`config.mk`:
```
export PLATFORM = ihp-sg13g2
export DESIGN_NAME = mmio_bridge
export DESIGN_NICKNAME = d
export VERILOG_FILES = /design/src/rtl/mmio_bridge.sv
export SDC_FILE = /design/constraint.sdc
export NUM_CORES = 1
export LEC_CHECK = 0
export BUFFER_PORTS_ARGS = -buffer_cell sg13g2_buf_4
export CELL_PAD_IN_SITES_DETAIL_PLACEMENT = 1
export CELL_PAD_IN_SITES_GLOBAL_PLACEMENT = 2
export CORE_MARGIN = 20
export CORE_UTILIZATION = 33
export CTS_CLUSTER_DIAMETER = 60
export DETAILED_ROUTE_END_ITERATION = 10
export PLACE_DENSITY_LB_ADDON = 0.12
export SLEW_MARGIN = 5
export SYNTH_ARGS = -nofsm -noshare
export SYNTH_HDL_FRONTEND = slang
export SYNTH_SLANG_ARGS = --single-unit
```
`constraint.sdc`:
```
create_clock -name clk -period 2.5 [get_ports clk]
set_input_delay 0.625 -clock clk [delete_from_list [all_inputs] [get_ports clk]]
set_output_delay 0.625 -clock clk [all_outputs]
set_load 0.02 [all_outputs]
```
`src/rtl/mmio_bridge.sv`:
```
// CPU-side initiator for the device bus: decodes the device window, drives DEV0/DEV1
// strobes, returns registered load data and captures faults and interrupt lines.
module mmio_bridge #(
   parameter logic [31:0] DEV0_BASE = 32'h0000_7F00,
   parameter logic [31:0] DEV1_BASE = 32'h0000_7F10,
   parameter logic [31:0] BR_BASE   = 32'h0000_7F20
) (
   input  logic        clk,
   input  logic        reset,
   input  logic [31:0] cpu_addr,
   input  logic [31:0] cpu_wd,
   input  logic        cpu_we,
   input  logic        cpu_re,
   input  logic [1:0]  cpu_width,
   input  logic        cpu_sext,
   output logic [31:0] cpu_rd,
   output logic        cpu_rvalid,
   output logic        cpu_err,
   output logic [5:0]  hwint,
   output logic [31:0] dev_addr,
   output logic [31:0] dev_wd,
   output logic [3:0]  dev_be,
   output logic        dev0_we,
   output logic        dev1_we,
   input  logic [31:0] dev0_rd,
   input  logic [31:0] dev1_rd,
   input  logic        dev0_irq,
   input  logic        dev1_irq,
   input  logic [3:0]  ext_irq
);

   logic        hit0, hit1, hitbr, req, misalign, fault, ok;
   logic [3:0]  be_raw;
   logic [31:0] rd_sel;
   logic        status;
   logic [31:0] badaddr;
   logic [31:0] word_p1;
   logic [1:0]  lane_p1;
   logic [1:0]  width_p1;
   logic        sext_p1;
   logic        vld_p1;
   logic        err_p1;
   logic [5:0]  hwint_p1;

   function automatic logic [31:0] extract(input logic [31:0] word, input logic [1:0] lane,
                                           input logic [1:0] width, input logic sext);
      logic signed [7:0]  b;
      logic signed [15:0] h;
      b = word[{lane, 3'b000} +: 8];
      h = lane[1] ? word[31:16] : word[15:0];
      case (width)
         2'b10:   extract = {{24{sext & b[7]}}, b};
         2'b01:   extract = {{16{sext & h[15]}}, h};
         default: extract = word;
      endcase
   endfunction

   assign hit0  = (cpu_addr >= DEV0_BASE) && (cpu_addr < DEV0_BASE + 32'd12);
   assign hit1  = (cpu_addr >= DEV1_BASE) && (cpu_addr < DEV1_BASE + 32'd12);
   assign hitbr = (cpu_addr >= BR_BASE)   && (cpu_addr < BR_BASE + 32'd8);
   assign req   = cpu_we | cpu_re;

   assign misalign = ((cpu_width == 2'b00) && (cpu_addr[1:0] != 2'b00)) ||
                     ((cpu_width == 2'b01) && cpu_addr[0]);

   // Bridge registers are word-only; devices accept sub-word accesses.
   assign fault = req && (!(hit0 || hit1 || hitbr) || misalign || (cpu_width == 2'b11) ||
                          (cpu_we && cpu_re) || (hitbr && (cpu_width != 2'b00)));
   assign ok    = req && !fault;

   always_comb begin
      be_raw = 4'b0000;
      dev_wd = cpu_wd;
      case (cpu_width)
         2'b00: be_raw = 4'b1111;
         2'b01: begin
            be_raw = cpu_addr[1] ? 4'b1100 : 4'b0011;
            dev_wd = {2{cpu_wd[15:0]}};
         end
         2'b10: begin
            be_raw = 4'b0001 << cpu_addr[1:0];
            dev_wd = {4{cpu_wd[7:0]}};
         end
         default: be_raw = 4'b0000;
      endcase
   end

   assign dev_addr = cpu_addr;
   assign dev_be   = (ok && cpu_we) ? be_raw : 4'b0000;
   assign dev0_we  = !reset && ok && cpu_we && hit0;
   assign dev1_we  = !reset && ok && cpu_we && hit1;

   always_comb begin
      rd_sel = 32'h0;
      if (hit0)             rd_sel = dev0_rd;
      else if (hit1)        rd_sel = dev1_rd;
      else if (cpu_addr[2]) rd_sel = badaddr;
      else                  rd_sel = {31'b0, status};
   end

   // Bridge state: a fault in the same cycle as a STATUS clear leaves STATUS set.
   always_ff @(posedge clk) begin
      if (reset) begin
         status  <= 1'b0;
         badaddr <= 32'h0;
      end else if (fault) begin
         status  <= 1'b1;
         badaddr <= cpu_addr;
      end else if (ok && cpu_we && hitbr && !cpu_addr[2] && cpu_wd[0]) begin
         status  <= 1'b0;
      end
   end

   // Request -> response stage boundary.
   always_ff @(posedge clk) begin
      if (reset) begin
         word_p1  <= 32'h0;
         lane_p1  <= 2'b00;
         width_p1 <= 2'b00;
         sext_p1  <= 1'b0;
         vld_p1   <= 1'b0;
         err_p1   <= 1'b0;
         hwint_p1 <= 6'b0;
      end else begin
         vld_p1   <= ok && cpu_re;
         err_p1   <= fault;
         hwint_p1 <= {ext_irq, dev1_irq, dev0_irq};
         if (ok && cpu_re) begin
            word_p1  <= rd_sel;
            lane_p1  <= cpu_addr[1:0];
            width_p1 <= cpu_width;
            sext_p1  <= cpu_sext;
         end
      end
   end

   assign cpu_rd     = extract(word_p1, lane_p1, width_p1, sext_p1);
   assign cpu_rvalid = vld_p1 && !reset;
   assign cpu_err    = err_p1 && !reset;
   assign hwint      = hwint_p1;

endmodule

```
==> results of run 1 <==
sequential cells by signal, summed over array words and instances (netlist names):
register / flops
hwint: 6
vld_p1: 1
status: 1
badaddr: 32
err_p1: 1
word_p1: 32
sext_p1: 1
width_p1: 2
lane_p1: 2
cell families (layout without fill, tap and decap cells):
family	Yosys count	after routing	share of synthesized area (%)
other	1	78	0.0681
buffers and inverters	160	413	11.2
multiplexers	65	65	11.1
XOR/XNOR	1	1	0.136
AND/OR/NAND/NOR	304	304	25.9
flip-flops	78	78	35.9
AO/OA/AOI/OAI	155	155	15.7
worst max-delay path: stages:
cell	delay (ns)
buf_4	0.07
nor2b_1	0.11
nand4_1	0.19
or3_1	0.21
or3_1	0.20
nor4_1	0.17
buf_4	0.16
cell usage in the layout, fill, tap and decap left out, drive strengths merged:
cell type and n:
buf 370, nor2b 79, dfrbpq 78, tiehi 78
mux2 65, a21oi 56, inv 43, nand2 37
and2 36, nor4 36, nand3 34, o21ai 32
nor3 32, a221oi 32, nor2 23, a22oi 18
a21o 17, nand2b 11, or3 10, nand4 4
or2 2, xnor2 1
layout make-up:
| cell class | count | area (sq um) |
|---|---|---|
| Tie cell | 78 | 566 |
| Clock buffer | 17 | 749 |
| Clock inverter | 2 | 10.9 |
| Timing Repair Buffer | 353 | 4410 |
| Fill cell | 2193 | 15700 |
| Inverter | 41 | 223 |
| Sequential cell | 78 | 3820 |
| Multi-Input combinational cell | 525 | 5640 |
metal layers:
metal	share of wire, %	up-vias	GRT usage, %
Metal1	-	3283	-
Metal2	53	2856	23.6
Metal3	46	63	16.3
Metal4	0.81	0	0
Metal5	0	-	0
stage by stage:
stage / instances / setup slack (ns) / total power [mW]
6_report: 1094 / 0.132 / 3.64
5_1_grt: 1094 / 0.0166 / 3.76
4_1_cts: 1093 / 0.0462 / 3.66
3_5_place_dp: 1074 / 0.0444 / 2.28
3_3_place_gp: 1074 / 0.0872 / 2.28
2_1_floorplan: 841 / 0.139 / 2.01
worst max path at each step:
stage	from	to	slack, ns
2_1_floorplan	cpu_addr[14]	dev0_we	0.14
3_3_place_gp	cpu_addr[14]	dev0_we	0.09
3_5_place_dp	cpu_addr[14]	dev1_we	0.04
4_1_cts	cpu_addr[14]	dev0_we	0.05
5_1_grt	cpu_addr[8]	dev_be[0]	0.02
6_report	cpu_addr[8]	dev0_we	0.13
what timing repair did:
item                                    CTS  global route
hold buffers                              0             0
endpoints found under the setup margin    0             6
gates resized for setup                   0             1
setup buffers                             0             1
Yosys cell counts:
master	count	area, sq um
a22oi_1	18	195
nor2_1	23	167
dfrbpq_1	78	3820
nand3_1	34	308
buf_2	14	127
nor2b_1	79	717
o21ai_1	32	290
buf_1	97	704
nand4_1	4	43.5
or3_1	10	127
or2_1	2	18.1
a21oi_1	56	508
and2_1	36	327
inv_1	41	223
nor3_1	32	290
nor4_1	36	392
a221oi_1	32	464
xnor2_1	1	14.5
nand2b_1	11	99.8
buf_8	3	70.8
a21o_1	17	216
buf_4	5	72.6
nand2_1	37	269
mux2_1	65	1180
tiehi	1	7.26
power groups by stage:
| stage | Sequential, mW | Clock [mW] | Combinational, mW |
|---|---|---|---|
| 2_1_floorplan | 1.76 | 0 | 0.250 |
| 3_3_place_gp | 1.76 | 0 | 0.519 |
| 3_5_place_dp | 1.76 | 0 | 0.522 |
| 4_1_cts | 1.75 | 1.40 | 0.523 |
| 5_1_grt | 1.75 | 1.45 | 0.563 |
| 6_report | 1.75 | 1.37 | 0.518 |
==> results.json, run 1 <==
{
  "crit_path_max_fanout": 3,
  "min_path_cells": 2,
  "antenna_found_initial": 0,
  "p_clk_share_pct": 37.7,
  "arrival_ns": 1.74,
  "wl_metal4_um": 291,
  "track_usage_pct": 9.79,
  "hp-start": "badaddr[2]",
  "start_util_pct": 34.2,
  "crit_type": "in -> out",
  "netlist_instances": 764,
  "setup_violations": 0,
  "worst_pin_slew_ns": 0.323,
  "status": "finished, violations left",
  "drc": 0,
  "min_to": "word_p1[2]",
  "pin_count": 251,
  "netlist_area_sq_um": 10700,
  "ys_warn_count": 1,
  "switching_share_pct": 18.2,
  "routed_via_density": 5.67,
  "synthDistinctLibCells": 25,
  "dieArea_sq_um": 48300,
  "power.switching_mw": 0.660,
  "firstDrtPassIters": 4,
  "placementRows": 46,
  "ys_seq_elements": 78,
  "final_util_pct": 49.5,
  "worst_ep_required_time_ns": 1.88,
  "nNetsFinal": 1235,
  "fin_crit_ns": 2.37,
  "hold_violations": 0,
  "cts_tree": "done",
  "drive_gt1_share_pct": 25.0,
  "p_comb_share_pct": 14.3,
  "ant_nets": 0,
  "fanout_violations": 1,
  "hold_ws_ns": 0.308,
  "powerDensity_nw_per_um2": 236,
  "hold_class": "reg -> reg",
  "cap_viol_max_count": 0,
  "root_buffer": "buf_8",
  "timing.slew.headroom_pct": 87.1,
  "p_leak_nw": 996,
  "peakVddDrop_mv": 2.72,
  "wl_metal3_um": 16700,
  "cts_buffers": 17,
  "reg2reg_depth": 2,
  "wl_per_cell_um": 32.8,
  "grt_overflow": 0,
  "avgSynthCellArea_sq_um": 13.9,
  "cts_buffer_depth": 2,
  "port_buffers": 250,
  "insertion_delay_ns": 0.30,
  "die_height_um": 220,
  "rr_endpoint": "word_p1[10]",
  "final_cell_area_sq_um": 15400,
  "num_vias": 6202,
  "coreArea_sq_um": 31100,
  "ctsHtreeMaxLevel": 4,
  "antennaDiodeCount": 0,
  "place_congestion": 0.691,
  "max_freq_mhz": 422,
  "postPlaceCellArea_sq_um": 14600,
  "rsz0062_at_grt": "false",
  "worst_r2r_startpoint": "badaddr[10]",
  "grt_pass1_vias": 6807,
  "finalMaxSlewViolations": 0,
  "dp_hpwl_um": 31200,
  "wl_metal2_um": 18900,
  "tap_cells": 0,
  "areaGrowthSynthToFinish_pct": 44.8,
  "grt_first_pass_wirelength_um": 52100,
  "ys_seq_area_share_pct": 35.9,
  "period_share_pct": 94.7,
  "startpoint_type": "input pin",
  "wl_um": 35900,
  "clock_skew_ns": 0.00734,
  "p_seq_share_pct": 48.0,
  "clock_sinks": 78,
  "power.internal_mw": 2.97,
  "violations": "max-fanout violations",
  "setup_tns_ns": 0,
  "fp.dieW_um": 220,
  "drt_iter0_drc": 287,
  "rrSetupSlack_ns": 1.80,
  "clk_pin_slew_ns": 0.03,
  "end_kind": "output port",
  "grt_max_degree": 17
}
Power figures use the tool's default switching activity.
==> run 2: changes to the inputs <==
==> constraint.sdc (replaced) <==
create_clock -name clk -period 2.5 [get_ports clk]
set_input_delay 0.625 -clock clk [delete_from_list [all_inputs] [get_ports clk]]
set_output_delay 0.625 -clock clk [all_outputs]
set_load 0.1 [all_outputs]
==> run 2 against run 1 <==
Clock skew is 0.0018 ns lower; sequential power about the same; worst hold slack got worse by 0.0077 ns; highest routed layer unchanged; power up 5.7%; global-route usage decreased by 0.099 points; count of clock-buffer cells in the layout unchanged; non-clock buffer count increased by 1; clock power hardly changed; critical endpoint is now dev_be[0]; critical path depth up 1; utilization is 0.31 points higher; final area grew 0.62%; the flow still finishes with violations (max-fanout violations); fmax fell by 2.4%.
==> results.json, run 2 (same netlist as run 1, synthesis figures left out) <==
{
  "status": "finished, violations left",
  "violations": "max-fanout violations",
  "cts_tree": "done",
  "hold_buffers": 0,
  "areaGrowthSynthToFinish_pct": 45.7,
  "final_cell_area_sq_um": 15500,
  "cts_buffer_depth": 2,
  "max_freq_mhz": 412,
  "clock_sinks": 78,
  "power.total_mw": 3.84,
  "insertion_delay_ns": 0.30,
  "antennaDiodeCount": 0,
  "ant_nets": 0,
  "arrival_ns": 1.80,
  "hold_class": "reg -> reg",
  "placementRows": 46,
  "slowest_stage": "or3_1",
  "grt_pass1_vias": 6721,
  "startpoint_type": "input pin",
  "fp.dieW_um": 220,
  "grt_max_degree": 17,
  "pin_count": 251,
  "coreArea_sq_um": 31100,
  "cpPeakStageDelay_ns": 0.22,
  "setup_slack_ns": 0.0745,
  "dp_worst_setup_slack_ns": -0.0309,
  "root_buffer": "buf_8",
  "drive_gt1_share_pct": 25.5,
  "fin_cells": 1095,
  "cts_buffers": 17,
  "cp_common_cell": "or3_1",
  "setup_tns_ns": 0,
  "most-common-layout-cells": "buf_4 (246), buf_1 (99), nor2b_1 (79), dfrbpq_1 (78), tiehi (78)",
  "rsz0062_at_grt": "true",
  "fanout_violations": 1,
  "clock_skew_ns": 0.00555,
  "worstPathCellList": "buf_4, nor4_2, nand3_1, or3_1, or3_1, buf_2, nor2_1, buf_8",
  "hold_violations": 0,
  "grt_overflow": 0,
  "worst_pin_slew_ns": 0.367,
  "start_util_pct": 34.2,
  "cap_viol_max_count": 0,
  "worst_ep_required_time_ns": 1.88,
  "tap_cells": 0,
  "ctsHtreeMaxLevel": 4,
  "final_util_pct": 49.8,
  "drc": 0,
  "grt_first_pass_wirelength_um": 51500,
  "period_share_pct": 97.0,
  "powerDensity_nw_per_um2": 248,
  "setup_violations": 0,
  "hold_ws_ns": 0.300,
  "end_kind": "output port",
  "die_height_um": 220,
  "wl_um": 35400,
  "dieArea_sq_um": 48300,
  "port_buffers": 250,
  "timing.slew.headroom_pct": 85.4,
  "place_congestion": 0.684,
  "top_layer_used": "Metal4",
  "drt_iter0_drc": 348,
  "nFillCells": 2201,
  "clk_pin_slew_ns": 0.03,
  "track_usage_pct": 9.69,
  "routed_via_density": 5.69,
  "wl_per_cell_um": 32.4,
  "postPlaceCellArea_sq_um": 14700,
  "wl_metal2_um": 18500,
  "final_common_cell": "buf_4",
  "crit_type": "in -> out",
  "nNetsFinal": 1236,
  "dp_cells": 1075,
  "finalMaxSlewViolations": 0,
  "peakVddDrop_mv": 3.36,
  "wl_metal3_um": 16200,
  "wl_metal4_um": 700,
  "crit_path_max_fanout": 4,
  "dp_hpwl_um": 31000,
  "fin_crit_ns": 2.43,
  "antenna_found_initial": 0,
  "firstDrtPassIters": 4,
  "num_vias": 6233,
  "p_leak_nw": 989
}
==> run 2: cell types whose count changed in the layout (fill, tap and decap cells not counted) <==
| cell | previous run | this run |
|---|---|---|
| a21oi_2 | 0 | 1 |
| nor4_2 | 1 | 5 |
| a21oi_1 | 56 | 55 |
| or3_1 | 10 | 9 |
| buf_8 | 2 | 7 |
| nor4_1 | 35 | 31 |
| buf_4 | 252 | 246 |
| buf_1 | 97 | 99 |
| or3_2 | 0 | 1 |
==> run 2: layout make-up <==
cell class,instances,area (sq um),area share (%)
Timing Repair Buffer,354,4460,28.7
Clock buffer,17,749,4.83
Inverter,41,223,1.44
Tie cell,78,566,3.65
Sequential cell,78,3820,24.6
Multi-Input combinational cell,525,5690,36.7
Clock inverter,2,10.9,0.0702
==> run 2: layer usage <==
metal	GRT usage (%)	vias up
Metal1	-	3280
Metal2	23.6	2868
Metal3	15.9	85
Metal4	0	0
Metal5	0	-
==> run 2: worst max-delay path, delay by kind of cell <==
family / cells / cell delay (ns)
AND/OR/NAND/NOR: 5 / 0.84
buffers and inverters: 3 / 0.33
==> run 2: power breakdown <==
group	switching, mW	total [mW]	internal (mW)
combinational	0.437	0.726	0.288
clock	0.412	1.37	0.959
sequential	0.0130	1.75	1.73
==> run 2: what timing repair did <==
action                                  4_1_cts  5_1_grt
setup buffers                                 1        0
endpoints found under the setup margin        4        6
hold endpoints to repair                      0        0
pin swaps                                     1        2
resized for setup                             0       10
==> run 2: path summary, 6_finish.rpt <==
path	from	to	slack, ns	cells after the start
hold reg to reg	badaddr[1]	word_p1[1]	0.30	2
hold / removal	badaddr[1]	word_p1[1]	0.30	2
setup / recovery	cpu_addr[24]	dev_be[0]	0.07	8
setup reg to reg	word_p1[15]	word_p1[15]	1.74	2
==> run 3: changes to the inputs <==
--- a/config.mk
+++ b/config.mk
@@ -13,6 +13,7 @@
 export CTS_CLUSTER_DIAMETER = 60
 export DETAILED_ROUTE_END_ITERATION = 10
 export PLACE_DENSITY_LB_ADDON = 0.12
+export REMOVE_ABC_BUFFERS = 1
 export SLEW_MARGIN = 5
 export SYNTH_ARGS = -nofsm -noshare
 export SYNTH_HDL_FRONTEND = slang
==> run 3 against run 2 <==
The run still ends with max-fanout violations unresolved; register-to-register slack improved by 0.03 ns; routed wire length is 4.5% higher; count of clock-buffer cells in the layout stayed put; clock skew rose by 0.0042 ns; global-route usage grew 0.42 points; clock power about the same; critical path depth unchanged; combinational power increased by 1%; critical endpoint is now dev1_we; largest cell class unchanged; largest power group unchanged.
==> results.json, run 3 (same netlist as run 1, synthesis figures left out) <==
{
  "cp_common_cell": "or3_1",
  "final_util_pct": 50.2,
  "period_share_pct": 99.8,
  "min_path_cells": 2,
  "fp.dieW_um": 220,
  "hold_class": "reg -> reg",
  "startpoint_type": "input pin",
  "setup_violations": 0,
  "power.total_mw": 3.87,
  "worstPathCellList": "buf_16, nor2b_2, nand4_1, buf_2, or3_1, or3_1, nor4_2, buf_8",
  "routed_via_density": 5.79,
  "fin_crit_ns": 2.50,
  "start_util_pct": 34.2,
  "hold_violations": 0,
  "most-common-layout-cells": "buf_4 (243), buf_1 (99), dfrbpq_1 (78), tiehi (78), nor2b_1 (77)",
  "end_kind": "output port",
  "worst_ep_required_time_ns": 1.88,
  "powerDensity_nw_per_um2": 248,
  "pin_count": 251,
  "cap_viol_max_count": 0,
  "grt_overflow": 0,
  "port_buffers": 250,
  "violations": "max-fanout violations",
  "max_freq_mhz": 401,
  "cts_buffers": 17,
  "tap_cells": 0,
  "insertion_delay_ns": 0.30,
  "fin_cells": 1101,
  "drive_gt1_share_pct": 26.2,
  "ant_nets": 0,
  "wl_um": 37000,
  "cts_buffer_depth": 2,
  "dieArea_sq_um": 48300,
  "finalMaxSlewViolations": 0,
  "place_congestion": 0.697,
  "dp_hpwl_um": 31300,
  "final_cell_area_sq_um": 15600,
  "hold_buffers": 0,
  "nNetsFinal": 1242,
  "crit_type": "in -> out",
  "grt_first_pass_wirelength_um": 53200,
  "drc": 0,
  "root_buffer": "buf_8",
  "status": "finished, violations left",
  "setup_tns_ns": 0,
  "dp_cells": 1080,
  "final_common_cell": "buf_4",
  "slowest_stage": "or3_1",
  "ctsHtreeMaxLevel": 4,
  "crit_path_max_fanout": 3,
  "areaGrowthSynthToFinish_pct": 46.8,
  "rsz0062_at_grt": "true",
  "num_vias": 6376,
  "rrSetupSlack_ns": 1.77,
  "firstDrtPassIters": 4,
  "peakVddDrop_mv": 5.92,
  "track_usage_pct": 10.1,
  "fanout_violations": 1,
  "die_height_um": 220,
  "grt_pass1_vias": 6809,
  "clock_sinks": 78,
  "placementRows": 46,
  "grt_max_degree": 17,
  "wl_per_cell_um": 33.6,
  "clock_skew_ns": 0.00974,
  "drt_iter0_drc": 380,
  "coreArea_sq_um": 31100,
  "p_leak_nw": 985,
  "postPlaceCellArea_sq_um": 14700,
  "timing.slew.headroom_pct": 78.9,
  "cpPeakStageDelay_ns": 0.23,
  "arrival_ns": 1.87,
  "antennaDiodeCount": 0,
  "worst_pin_slew_ns": 0.528,
  "clk_pin_slew_ns": 0.03,
  "cts_tree": "done",
  "reg2reg_depth": 3,
  "antenna_found_initial": 0
}
[run 3: final cells by class]
type | instances | area [sq um]
multi-input combinational | 525 | 5710
tie | 78 | 566
clock inverter | 2 | 10.9
sequential | 78 | 3820
timing repair buffer | 360 | 4560
fill | 2185 | 15500
inverter | 41 | 223
clock buffer | 17 | 749
[run 3: worst paths after layout]
path,startpoint,end
worst max-delay path,cpu_addr[14],dev1_we
worst min-delay path,badaddr[22],word_p1[22]
worst max register to register,lane_p1[1],lane_p1[1]
worst min register to register,badaddr[22],word_p1[22]
[run 3: where the power goes]
part           switching, mW  total, mW  internal (mW)
clock                  0.432       1.39          0.960
combinational          0.443      0.736          0.293
sequential            0.0121       1.74           1.73
total                  0.887       3.87           2.98
[run 3: worst max-delay path: cells and delay by family]
| family | cells | cell delay (ns) |
|---|---|---|
| and+or+nand+nor | 5 | 0.89 |
| buffers and inverters | 3 | 0.35 |
[run 3: per-stage QoR]
step / setup WS (ns) / hold WS [ns]
floorplan: -1.92 / 0.274
global placement: -0.0370 / 0.289
detailed placement: -0.0412 / 0.295
CTS: 0.00183 / 0.300
global route: -0.0443 / 0.274
finish: 0.00399 / 0.297
[run 3: metal layers]
layer	track usage (%)	routed length (um)	up-vias	share of wire, %
Metal5	0	12	-	0.032
Metal2	25.0	19600	2949	53
Metal1	-	-	3293	-
Metal4	0.156	809	2	2.2
Metal3	16.3	16600	132	45
[run 3: what timing repair did]
action,CTS,global route
resized for setup,20,6
pin swaps,4,5
setup buffers,2,1
endpoints found under the setup margin,6,14
